## config.mk

```make
export PLATFORM = ihp-sg13g2
export DESIGN_NAME = mem_bus_bridge
export DESIGN_NICKNAME = d
export VERILOG_FILES = /design/src/rtl/mem_bus_bridge_pkg.sv /design/src/rtl/mem_bus_bridge.sv
export SDC_FILE = /design/constraint.sdc
export NUM_CORES = 1
export LEC_CHECK = 0
export ABC_AREA = 1
export ABC_CLOCK_PERIOD_IN_PS = 1800
export BUFFER_PORTS_ARGS = -buffer_cell sg13g2_buf_4
export CAP_MARGIN = 20
export CORE_MARGIN = 20
export CORE_UTILIZATION = 51
export DETAILED_ROUTE_END_ITERATION = 12
export HOLD_SLACK_MARGIN = 0.06
export PLACE_DENSITY = 0.86
export SYNTH_ARGS = -nofsm -noshare
export SYNTH_HDL_FRONTEND = slang
export SYNTH_SLANG_ARGS = --single-unit
```

## constraint.sdc

```tcl
create_clock -name clk -period 1.8 [get_ports clk]
set_input_delay 0.36 -clock clk [delete_from_list [all_inputs] [get_ports clk]]
set_output_delay 0.36 -clock clk [all_outputs]
set_load 0.02 [all_outputs]
```

## src/rtl/mem_bus_bridge_pkg.sv

```systemverilog
// Shared types and default widths for the request-bus to generic_sync_mem bridge.
package mem_bus_bridge_pkg;

    localparam int DEF_ADDR_W = 8;
    localparam int DEF_DATA_W = 8;

    typedef enum logic [2:0] {
        IDLE    = 3'd0,
        WRITE   = 3'd1,
        READ    = 3'd2,
        CAPTURE = 3'd3,
        RESP    = 3'd4
    } state_t;

endpackage

```

## src/rtl/mem_bus_bridge.sv

```systemverilog
// Bridges a valid/ready request bus onto generic_sync_mem strobes with a registered read response.
// Optional MEM_BUS_BRIDGE_BURST_EN adds req_len for incrementing read bursts.
module mem_bus_bridge
    import mem_bus_bridge_pkg::*;
#(
    parameter int ADDR_W = DEF_ADDR_W,
    parameter int DATA_W = DEF_DATA_W
) (
    input  logic              clk,
    input  logic              rst,
    input  logic              req_valid,
    output logic              req_ready,
    input  logic              req_we,
`ifdef MEM_BUS_BRIDGE_BURST_EN
    input  logic [3:0]        req_len,
`endif
    input  logic [ADDR_W-1:0] req_addr,
    input  logic [DATA_W-1:0] req_wdata,
    output logic              rsp_valid,
    input  logic              rsp_ready,
    output logic [DATA_W-1:0] rsp_rdata,
    output logic              mem_cs,
    output logic              mem_we,
    output logic              mem_oe,
    output logic [ADDR_W-1:0] mem_address,
    output logic [DATA_W-1:0] mem_data_in,
    input  logic [DATA_W-1:0] mem_data_out
);

    state_t            state, state_n;
    logic              cs_n, we_n, oe_n;
    logic [ADDR_W-1:0] addr_n;
    logic [DATA_W-1:0] din_n, rdata_n;
`ifdef MEM_BUS_BRIDGE_BURST_EN
    logic [3:0]        beats_left, beats_n;
`endif

    // Held low during reset so nothing is accepted until rst drops.
    assign req_ready = (state == IDLE) && !rst;
    assign rsp_valid = (state == RESP);

    always_comb begin
        state_n = state;
        cs_n    = 1'b0;
        we_n    = 1'b0;
        oe_n    = 1'b0;
        addr_n  = mem_address;
        din_n   = mem_data_in;
        rdata_n = rsp_rdata;
`ifdef MEM_BUS_BRIDGE_BURST_EN
        beats_n = beats_left;
`endif
        case (state)
            IDLE: begin
                if (req_valid) begin
                    cs_n   = 1'b1;
                    addr_n = req_addr;
                    if (req_we) begin
                        state_n = WRITE;
                        we_n    = 1'b1;
                        din_n   = req_wdata;
`ifdef MEM_BUS_BRIDGE_BURST_EN
                        beats_n = 4'd0;
`endif
                    end else begin
                        state_n = READ;
                        oe_n    = 1'b1;
`ifdef MEM_BUS_BRIDGE_BURST_EN
                        beats_n = req_len;
`endif
                    end
                end
            end
            WRITE:   state_n = IDLE;
            READ:    state_n = CAPTURE;
            CAPTURE: begin
                // Memory output is valid now, one cycle after the cs&oe strobe.
                rdata_n = mem_data_out;
                state_n = RESP;
            end
            RESP: begin
                if (rsp_ready) begin
`ifdef MEM_BUS_BRIDGE_BURST_EN
                    if (beats_left != 4'd0) begin
                        beats_n = beats_left - 4'd1;
                        state_n = READ;
                        cs_n    = 1'b1;
                        oe_n    = 1'b1;
                        addr_n  = mem_address + ADDR_W'(1);
                    end else begin
                        state_n = IDLE;
                    end
`else
                    state_n = IDLE;
`endif
                end
            end
            default: state_n = IDLE;
        endcase
    end

    always_ff @(posedge clk or posedge rst) begin
        if (rst) begin
            state       <= IDLE;
            mem_cs      <= 1'b0;
            mem_we      <= 1'b0;
            mem_oe      <= 1'b0;
            mem_address <= '0;
            mem_data_in <= '0;
            rsp_rdata   <= '0;
`ifdef MEM_BUS_BRIDGE_BURST_EN
            beats_left  <= 4'd0;
`endif
        end else begin
            state       <= state_n;
            mem_cs      <= cs_n;
            mem_we      <= we_n;
            mem_oe      <= oe_n;
            mem_address <= addr_n;
            mem_data_in <= din_n;
            rsp_rdata   <= rdata_n;
`ifdef MEM_BUS_BRIDGE_BURST_EN
            beats_left  <= beats_n;
`endif
        end
    end

endmodule

```

## ihp-sg13g2_excerpts/config.mk

```make
# Excerpt of ihp-sg13g2/config.mk
# The design's config.mk overrides what is set with ?=.
export DONT_USE_CELLS += \
sg13g2_lgcp_1 \
sg13g2_sighold \
sg13g2_slgcp_1 \
sg13g2_dfrbp_2
export MIN_ROUTING_LAYER    ?= Metal2
export MAX_ROUTING_LAYER    ?= Metal5
```

## ihp-sg13g2_excerpts/tech.lef

```lef
# Excerpt of ihp-sg13g2/lef/sg13g2_tech.lef
LAYER Metal2
  TYPE ROUTING ;
  DIRECTION VERTICAL ;
  PITCH 0.48 ;
  WIDTH 0.20 ;
END Metal2
LAYER Metal3
  TYPE ROUTING ;
  DIRECTION HORIZONTAL ;
  PITCH 0.42 ;
  WIDTH 0.20 ;
END Metal3
LAYER Metal4
  TYPE ROUTING ;
  DIRECTION VERTICAL ;
  PITCH 0.48 ;
  WIDTH 0.20 ;
END Metal4
LAYER Metal5
  TYPE ROUTING ;
  DIRECTION HORIZONTAL ;
  PITCH 0.42 ;
  WIDTH 0.20 ;
END Metal5
# Excerpt of ihp-sg13g2/lef/sg13g2_stdcell.lef
SITE CoreSite
  CLASS CORE ;
  SIZE 0.48 BY 3.78 ;
END CoreSite
```

## ihp-sg13g2_excerpts/setRC.tcl

```tcl
# Excerpt of ihp-sg13g2/setRC.tcl
# kohm/um and pF/um, for estimates until the routed wires are extracted.
set_layer_rc -layer Metal2 -resistance 2.53519E-03 -capacitance 1.69121E-04
set_layer_rc -layer Metal3 -resistance 1.54329E-03 -capacitance 1.82832E-04
set_layer_rc -layer Metal4 -resistance 6.31424E-04 -capacitance 1.66454E-04
set_layer_rc -layer Metal5 -resistance 6.84051E-04 -capacitance 8.57431E-05
set_wire_rc -signal -resistance 2.07259E-03 -capacitance 1.73072E-04
set_wire_rc -clock -resistance 2.48603E-03 -capacitance 1.44812E-04
```

## ihp-sg13g2_excerpts/cells.lib

```liberty
/* Parts of the Liberty data used for synthesis and timing (excerpt, values as in the source).
   Cells: for some kinds of gate, the type with the most total area after synthesis. Some cells of
   the worst setup path after synthesis are included. Delay tables are given for some arcs of that
   path. Other cells, attributes and tables are omitted. */
/* ihp-sg13g2/lib/sg13g2_stdcell_typ_1p20V_25C.lib */
library (sg13g2_stdcell_typ_1p20V_25C) {
  delay_model : table_lookup;
  capacitive_load_unit (1,pf);
  leakage_power_unit : "1pW";
  time_unit : "1ns";
  voltage_unit : "1V";
  input_threshold_pct_fall : 50;
  input_threshold_pct_rise : 50;
  nom_temperature : 25;
  nom_voltage : 1.2;
  output_threshold_pct_fall : 50;
  output_threshold_pct_rise : 50;
  slew_lower_threshold_pct_fall : 20;
  slew_lower_threshold_pct_rise : 20;
  slew_upper_threshold_pct_fall : 80;
  slew_upper_threshold_pct_rise : 80;
  operating_conditions (sg13g2_stdcell_typ_1p20V_25C) {
    process : 1;
    temperature : 25;
    voltage : 1.2;
  }
  lu_table_template (TIMING_DELAY_7x7ds1) {
    variable_1 : input_net_transition;
    variable_2 : total_output_net_capacitance;
  }
  cell (sg13g2_and2_1) {
    area : 9.072;
    pin (X) {
      direction : "output";
      function : "(A*B)";
      timing () {
        related_pin : "B";
        timing_sense : positive_unate;
        timing_type : combinational;
        cell_rise (TIMING_DELAY_7x7ds1) {
          index_1 ("0.0186, 0.0966, 0.174, 0.3294, 0.6408, 1.263, 2.5074");
          index_2 ("0.001, 0.0234, 0.039, 0.0648, 0.108, 0.18, 0.3");
          values ( \
            "0.0708644, 0.139707, 0.183297, 0.254913, 0.374553, 0.573992, 0.906072", \
            "0.101782, 0.171414, 0.21506, 0.286705, 0.406499, 0.60576, 0.938076", \
            "0.12286, 0.19369, 0.237393, 0.309169, 0.428788, 0.628273, 0.960245", \
            "0.153264, 0.226618, 0.270243, 0.341977, 0.461873, 0.661303, 0.993491", \
            "0.194895, 0.275986, 0.319144, 0.390797, 0.510158, 0.709518, 1.04161", \
            "0.249501, 0.343695, 0.388548, 0.460117, 0.57928, 0.778562, 1.11102", \
            "0.321032, 0.436225, 0.485923, 0.559083, 0.679413, 0.879465, 1.2122" \
          );
        }
      }
    }
    pin (A) {
      direction : "input";
      capacitance : 0.00254256;
    }
    pin (B) {
      direction : "input";
      capacitance : 0.00253612;
    }
  }
  cell (sg13g2_dfrbpq_1) {
    area : 48.9888;
    cell_leakage_power : 510.516;
    pin (Q) {
      direction : "output";
      function : "IQ";
    }
    pin (CLK) {
      direction : "input";
      capacitance : 0.00276968;
    }
    pin (D) {
      direction : "input";
      capacitance : 0.00141962;
    }
    pin (RESET_B) {
      direction : "input";
      capacitance : 0.00508666;
    }
    ff (IQ,IQN) {
      clear : "RESET_B'";
      clocked_on : "CLK";
      next_state : "D";
    }
  }
  cell (sg13g2_inv_1) {
    area : 5.4432;
    cell_leakage_power : 63.0032;
    pin (Y) {
      direction : "output";
      function : "!(A)";
      timing () {
        related_pin : "A";
        timing_sense : negative_unate;
        timing_type : combinational;
        cell_rise (TIMING_DELAY_7x7ds1) {
          index_1 ("0.0186, 0.0966, 0.174, 0.3294, 0.6408, 1.263, 2.5074");
          index_2 ("0.001, 0.0234, 0.039, 0.0648, 0.108, 0.18, 0.3");
          values ( \
            "0.0205647, 0.0848969, 0.128137, 0.199515, 0.318905, 0.518173, 0.849492", \
            "0.0398334, 0.127379, 0.172342, 0.243951, 0.363448, 0.563548, 0.894211", \
            "0.0494593, 0.16103, 0.211237, 0.285953, 0.405855, 0.604919, 0.93662", \
            "0.06145, 0.213087, 0.276414, 0.363301, 0.491278, 0.693125, 1.02497", \
            "0.0755205, 0.288689, 0.374069, 0.487653, 0.64212, 0.86334, 1.20383", \
            "0.0904964, 0.386189, 0.508826, 0.663145, 0.869187, 1.1435, 1.52963", \
            "0.103076, 0.507299, 0.680755, 0.904929, 1.19043, 1.56201, 2.05537" \
          );
        }
      }
    }
    pin (A) {
      direction : "input";
      capacitance : 0.00286745;
    }
  }
  cell (sg13g2_mux2_1) {
    area : 18.144;
    cell_leakage_power : 246.339;
    pin (X) {
      direction : "output";
      function : "(!S*A0)+(S*A1)";
    }
    pin (A0) {
      direction : "input";
      capacitance : 0.00278055;
    }
    pin (A1) {
      direction : "input";
      capacitance : 0.00288461;
    }
    pin (S) {
      direction : "input";
      capacitance : 0.00505031;
    }
  }
  cell (sg13g2_nand2_1) {
    area : 7.2576;
    cell_leakage_power : 81.2456;
    pin (Y) {
      direction : "output";
      function : "!(A*B)";
    }
    pin (A) {
      direction : "input";
      capacitance : 0.00288593;
    }
    pin (B) {
      direction : "input";
      capacitance : 0.00297812;
    }
  }
  cell (sg13g2_o21ai_1) {
    area : 9.072;
    cell_leakage_power : 126.64;
    pin (Y) {
      direction : "output";
      function : "!((A1+A2)*B1)";
    }
    pin (A1) {
      direction : "input";
      capacitance : 0.00337155;
    }
    pin (A2) {
      direction : "input";
      capacitance : 0.0033406;
    }
    pin (B1) {
      direction : "input";
      capacitance : 0.00320963;
    }
  }
}
```

=== After elaboration in Yosys (flattened, before gate mapping) ===
Index checks and enable logic that the tools add are counted.
Widths: inputs -> output; s select.

* Memory bits (writable): 0
* Memory bits (read-only): 0
* Output and inout port bits: 29
* Latch bits: 0
* Register bits: 30
* Memories kept: 0
* Input bits: 29

* Multiply operators: 0
* Eq/ne operators: 5
* Div/mod/pow operators: 0
* Bitwise operators: 0
* $add $sub $neg: 0
* $lt $le $gt $ge: 0
* Mux-type cells: 12
* Reduce and logical (&&, ||, !) cells: 6
* Shift operators: 0

{| class="wikitable"
|+ Operator list
! cell !! count
|-
| $pmux 3 s4 || 1
|-
| $mux 1 || 8
|-
| $eq 3x2->1 const B || 2
|-
| $mux 3 || 2
|-
| $reduce_and 2->1 || 2
|-
| $eq 3x3->1 const B || 1
|-
| $logic_not 3->1 || 1
|-
| $reduce_and 3->1 || 1
|-
| $mux 2 || 1
|-
| $ne 2x1->1 const B || 1
|-
| $ne 2x2->1 const B || 1
|-
| $logic_and 1x1->1 || 1
|-
| $logic_not 1->1 || 1
|}

=== Depth between registers and ports, before layout ===
* Word-level depth: 3
* Depth in mapped cells: 5
* Depth with buffers taken out: 5

=== Worst setup path after synthesis ===
Ideal clock, no wire load.

* Kind: input to output
* Start: in rst
* End: out req_ready
* Setup slack: 0.378 ns
* Stages: 2
* Required time: 1.440 ns
* Arrival: 1.062 ns
* Path through: inv_1 > and2_1

* Cells in the longest elaborated chain, start to end: 2

{| class="wikitable"
|+ RTL lines
! what !! RTL line !! RTL
|-
| start: declaration || mem_bus_bridge.sv:10 || <nowiki>input logic rst,</nowiki>
|-
| $logic_not 1->1 (no line) || -- ||
|-
| $logic_and 1x1->1 || mem_bus_bridge.sv:39 || <nowiki>assign req_ready = (state == IDLE) && !rst;</nowiki>
|-
| end: declaration || mem_bus_bridge.sv:12 || <nowiki>output logic req_ready,</nowiki>
|}

No other way between the ends.

=== Worst setup path after layout ===
* Start: reg state[1]
* End: out req_ready

* Cells in the longest elaborated chain, start to end: 2

{| class="wikitable"
|+ RTL lines
! what !! RTL line !! RTL
|-
| start: declaration || mem_bus_bridge.sv:30 || <nowiki>state_t state, state_n;</nowiki>
|-
| start signal: assignment || mem_bus_bridge.sv:115 || <nowiki>state <= state_n;</nowiki>
|-
| $logic_not 3->1 || mem_bus_bridge.sv:39 ||
|-
| $logic_and 1x1->1 || mem_bus_bridge.sv:39 ||
|}

No other way between the ends.

=== Cells and area after synthesis, for the excerpt's cell types ===
{| class="wikitable"
|+ Cells by type
! library cell !! count !! area (um^2)
|-
| dfrbpq_1 || 30 || 1469.7
|-
| nand2_1 || 26 || 188.7
|-
| mux2_1 || 8 || 145.2
|-
| o21ai_1 || 10 || 90.7
|-
| inv_1 || 14 || 76.2
|-
| and2_1 || 1 || 9.1
|-
| other types (10) || 25 || 246.8
|-
| all cells || 114 || 2226.3
|}

=== Slew, load and delay along the worst setup path after synthesis ===
Ideal clock, no wire load.

* Kind: input to output
* Arrival at the input port: 0.3600 ns

{| class="wikitable"
|+ Arc by arc
! library cell !! timing arc !! edges !! input slew (ns) !! load (pF) !! cell delay (ns) !! arrival at the output (ns)
|-
| inv_1 || A -> Y || fall -> rise || 0.0000 || 0.1555 || 0.4396 || 0.7996
|-
| and2_1 || B -> X || rise -> rise || 0.6310 || 0.0200 || 0.2622 || 1.0618
|}

* Arrival: 1.0618 ns
* Required time: 1.4400 ns
* Setup slack: 0.3782 ns

==> results.toml <==
[outcome]
status = "completed"

[run]
drv_cap = 0

[worst_setup_path]
reg2reg_depth = 5
rr_startpoint = "state[0]$_DFFE_PP0P_"
critPathKind = "flip-flop to primary output"
cp_data_required_time_ns = 1.44
r2r_end = "mem_data_in[3]$_DFFE_PP0P_"
worstSetupStartpointType = "flip-flop"
critPathArrivalTime_ns = 0.93
crit_fanout = 7
worstSetupEndpointType = "primary output"
r2r_slack_ns = 0.78

[global_routing]
grt_use_total_pct = 6.37
grt_remaining_overflow = 0
antenna_found_initial = 0
grt_max_degree = 9
grt_pass1_vias = 1079
grt_pass1_wl_um = 7340

[min_path]
hp-start = "mem_address[1]$_DFFE_PP0P_"
whs_endpoint = "mem_address[1]$_DFFE_PP0P_"
whs_path_depth = 2
hp-class = "flip-flop to flip-flop"

[power]
ir_drop_uv = 5040
p_per_area_nw_per_um2 = 803
p_leak_nw = 75.7

[drt]
firstDrtPassIters = 4
wl_per_cell_um = 26.0
post-route-drc-count = 0
ant_nets = 0
vias = 1023
finalWirelength_um = 4870
drtIter0Drc = 35
routed_via_density = 5.47

[timing]
rsz0062_at_grt = "false"
hold_ws_ns = 0.298
finalCriticalPeriod_ns = 1.29
drv_slew = 0
fin_skew_ns = 0.00828
hold_viol = 0
tns_ns = 0
fin_crit_sh_pct = 71.9
setup_viol = 0
drv_fanout = 0
max-slew-margin-rel_pct = 90.3
tightest_slew_ns = 0.243
fmax_mhz = 772

[floorplanning]
die_area_um2 = 11300
ioPinCount = 58
nWellTaps = 0
die_width_um = 106
initial_core_util_pct = 56.0
fp.dieH_um = 106
floorplan.rows = 16
fp.coreArea_um2 = 3980

[yosys]
syn_avg_cell_area_um2 = 19.5
syn_nets = 143
synth_cell_types = 16
synth_seq_area_share_pct = 66.0
ys_warn_count = 1
synthCells = 114
ys_ff_latch = 30
syn_area_um2 = 2230

[placement]
portBuffers = 57
post_dp_cell_area_um2 = 3080
hpwlAfterDp_um = 4070
finalWeightedCongestion = 0.560

[final_layout]
nets = 216
syn2layout_area_growth_pct = 42.4
drive_gt1_share_pct = 36.4
n_antenna_cell = 0
design_area_um2 = 3170
final_util_pct = 79.7

[cts]
clkTransAtPathRegs_ns = 0.05
clkLatencyLatePin_ns = 0.22
ctsHoldBuffers = 0
cts_buffers = 9
cts_buffer_depth = 2
cts_tree = "built"
cts_setup_buffers = 0
numClockSinks = 30
cts_root_buffer = "buf_2"
cts_resized = 0
htreeDepth = 3
[final cells by class]
type,count,area [um^2]
sequential,30,1470
timing repair buffer,68,907
fill,167,807
multi-input combinational,64,624
clock buffer,9,81.6
inverter,14,76.2
clock inverter,2,10.9
[metal layers]
layer   GRT usage (%)  wire length, um  vias to the layer above  share of wire (%)
Metal1              -                -                      539                  -
Metal2           17.4             2740                      473                 56
Metal3           9.18             2070                        9                 43
Metal4              0               51                        2                1.0
Metal5              0                2                        -              0.041
[logic make-up after synthesis]
group	Yosys count	share of synthesized area, %
AO/OA/AOI/OAI	10	4.07
buffers and inverters	20	5.95
flip-flops	30	66.0
multiplexers	8	6.52
AND/OR/NAND/NOR	46	17.4
[flip-flops by register name, summed over array words and instances (netlist names)]
name and cells:
mem_address 8, mem_data_in 8, rsp_rdata 8, state 3, mem_cs 1, mem_oe 1
mem_we 1
[through the flow]
stage / setup WS, ns / cells / power [mW]
floorplan: 0.378 / 114 / 1.85
global placement: 0.665 / 176 / 2.28
detailed placement: 0.657 / 176 / 2.32
CTS: 0.513 / 187 / 2.57
global route: 0.442 / 187 / 2.67
finish: 0.505 / 187 / 2.55
[worst max path at each step]
stage               depth (start not counted)                          to            startpoint
detailed placement                          4  mem_data_in[1]$_DFFE_PP0P_                   rst
CTS                                         3                   req_ready  state[1]$_DFFE_PP0P_
floorplan                                   2                   req_ready                   rst
global route                                3                   req_ready  state[1]$_DFFE_PP0P_
finish                                      3                   req_ready  state[1]$_DFFE_PP0P_
global placement                            4                   req_ready                   rst
[power breakdown]
| group | switching, mW | internal [mW] |
|---|---|---|
| Combinational | 0.437 | 0.438 |
| Clock | 0.144 | 0.101 |
| Sequential | 0.114 | 1.31 |
| Total | 0.695 | 1.85 |
[placed cells by master, fill, tap and decap left out]
master    instances
o21ai_1          10
nand2b_1          2
mux2_1            8
nor3_1            1
dfrbpq_1         30
and2_1            1
inv_1            16
nand4_1           9
buf_2             9
nand2_2           1
nor2_1            4
nor3_2            1
nand2_1          26
buf_1            11
nand3_1           1
buf_4            57
[synthesized netlist by cell type (all sizes together)]
cell type,count,share of area (%)
nand2,27,9.0
nand4,9,4.4
buf,6,2.5
o21ai,10,4.1
nand3,1,0.41
and2,1,0.41
mux2,8,6.5
nand2b,2,0.81
dfrbpq,30,66
inv,14,3.4
nor2,4,1.3
nor3,2,1.1
[critical path, cell delays in order, from the launching register on]
cell and delay (ns):
dfrbpq_1 0.23, nor3_2 0.23, and2_1 0.14, buf_4 0.10
(Power assumes the default switching activity.)
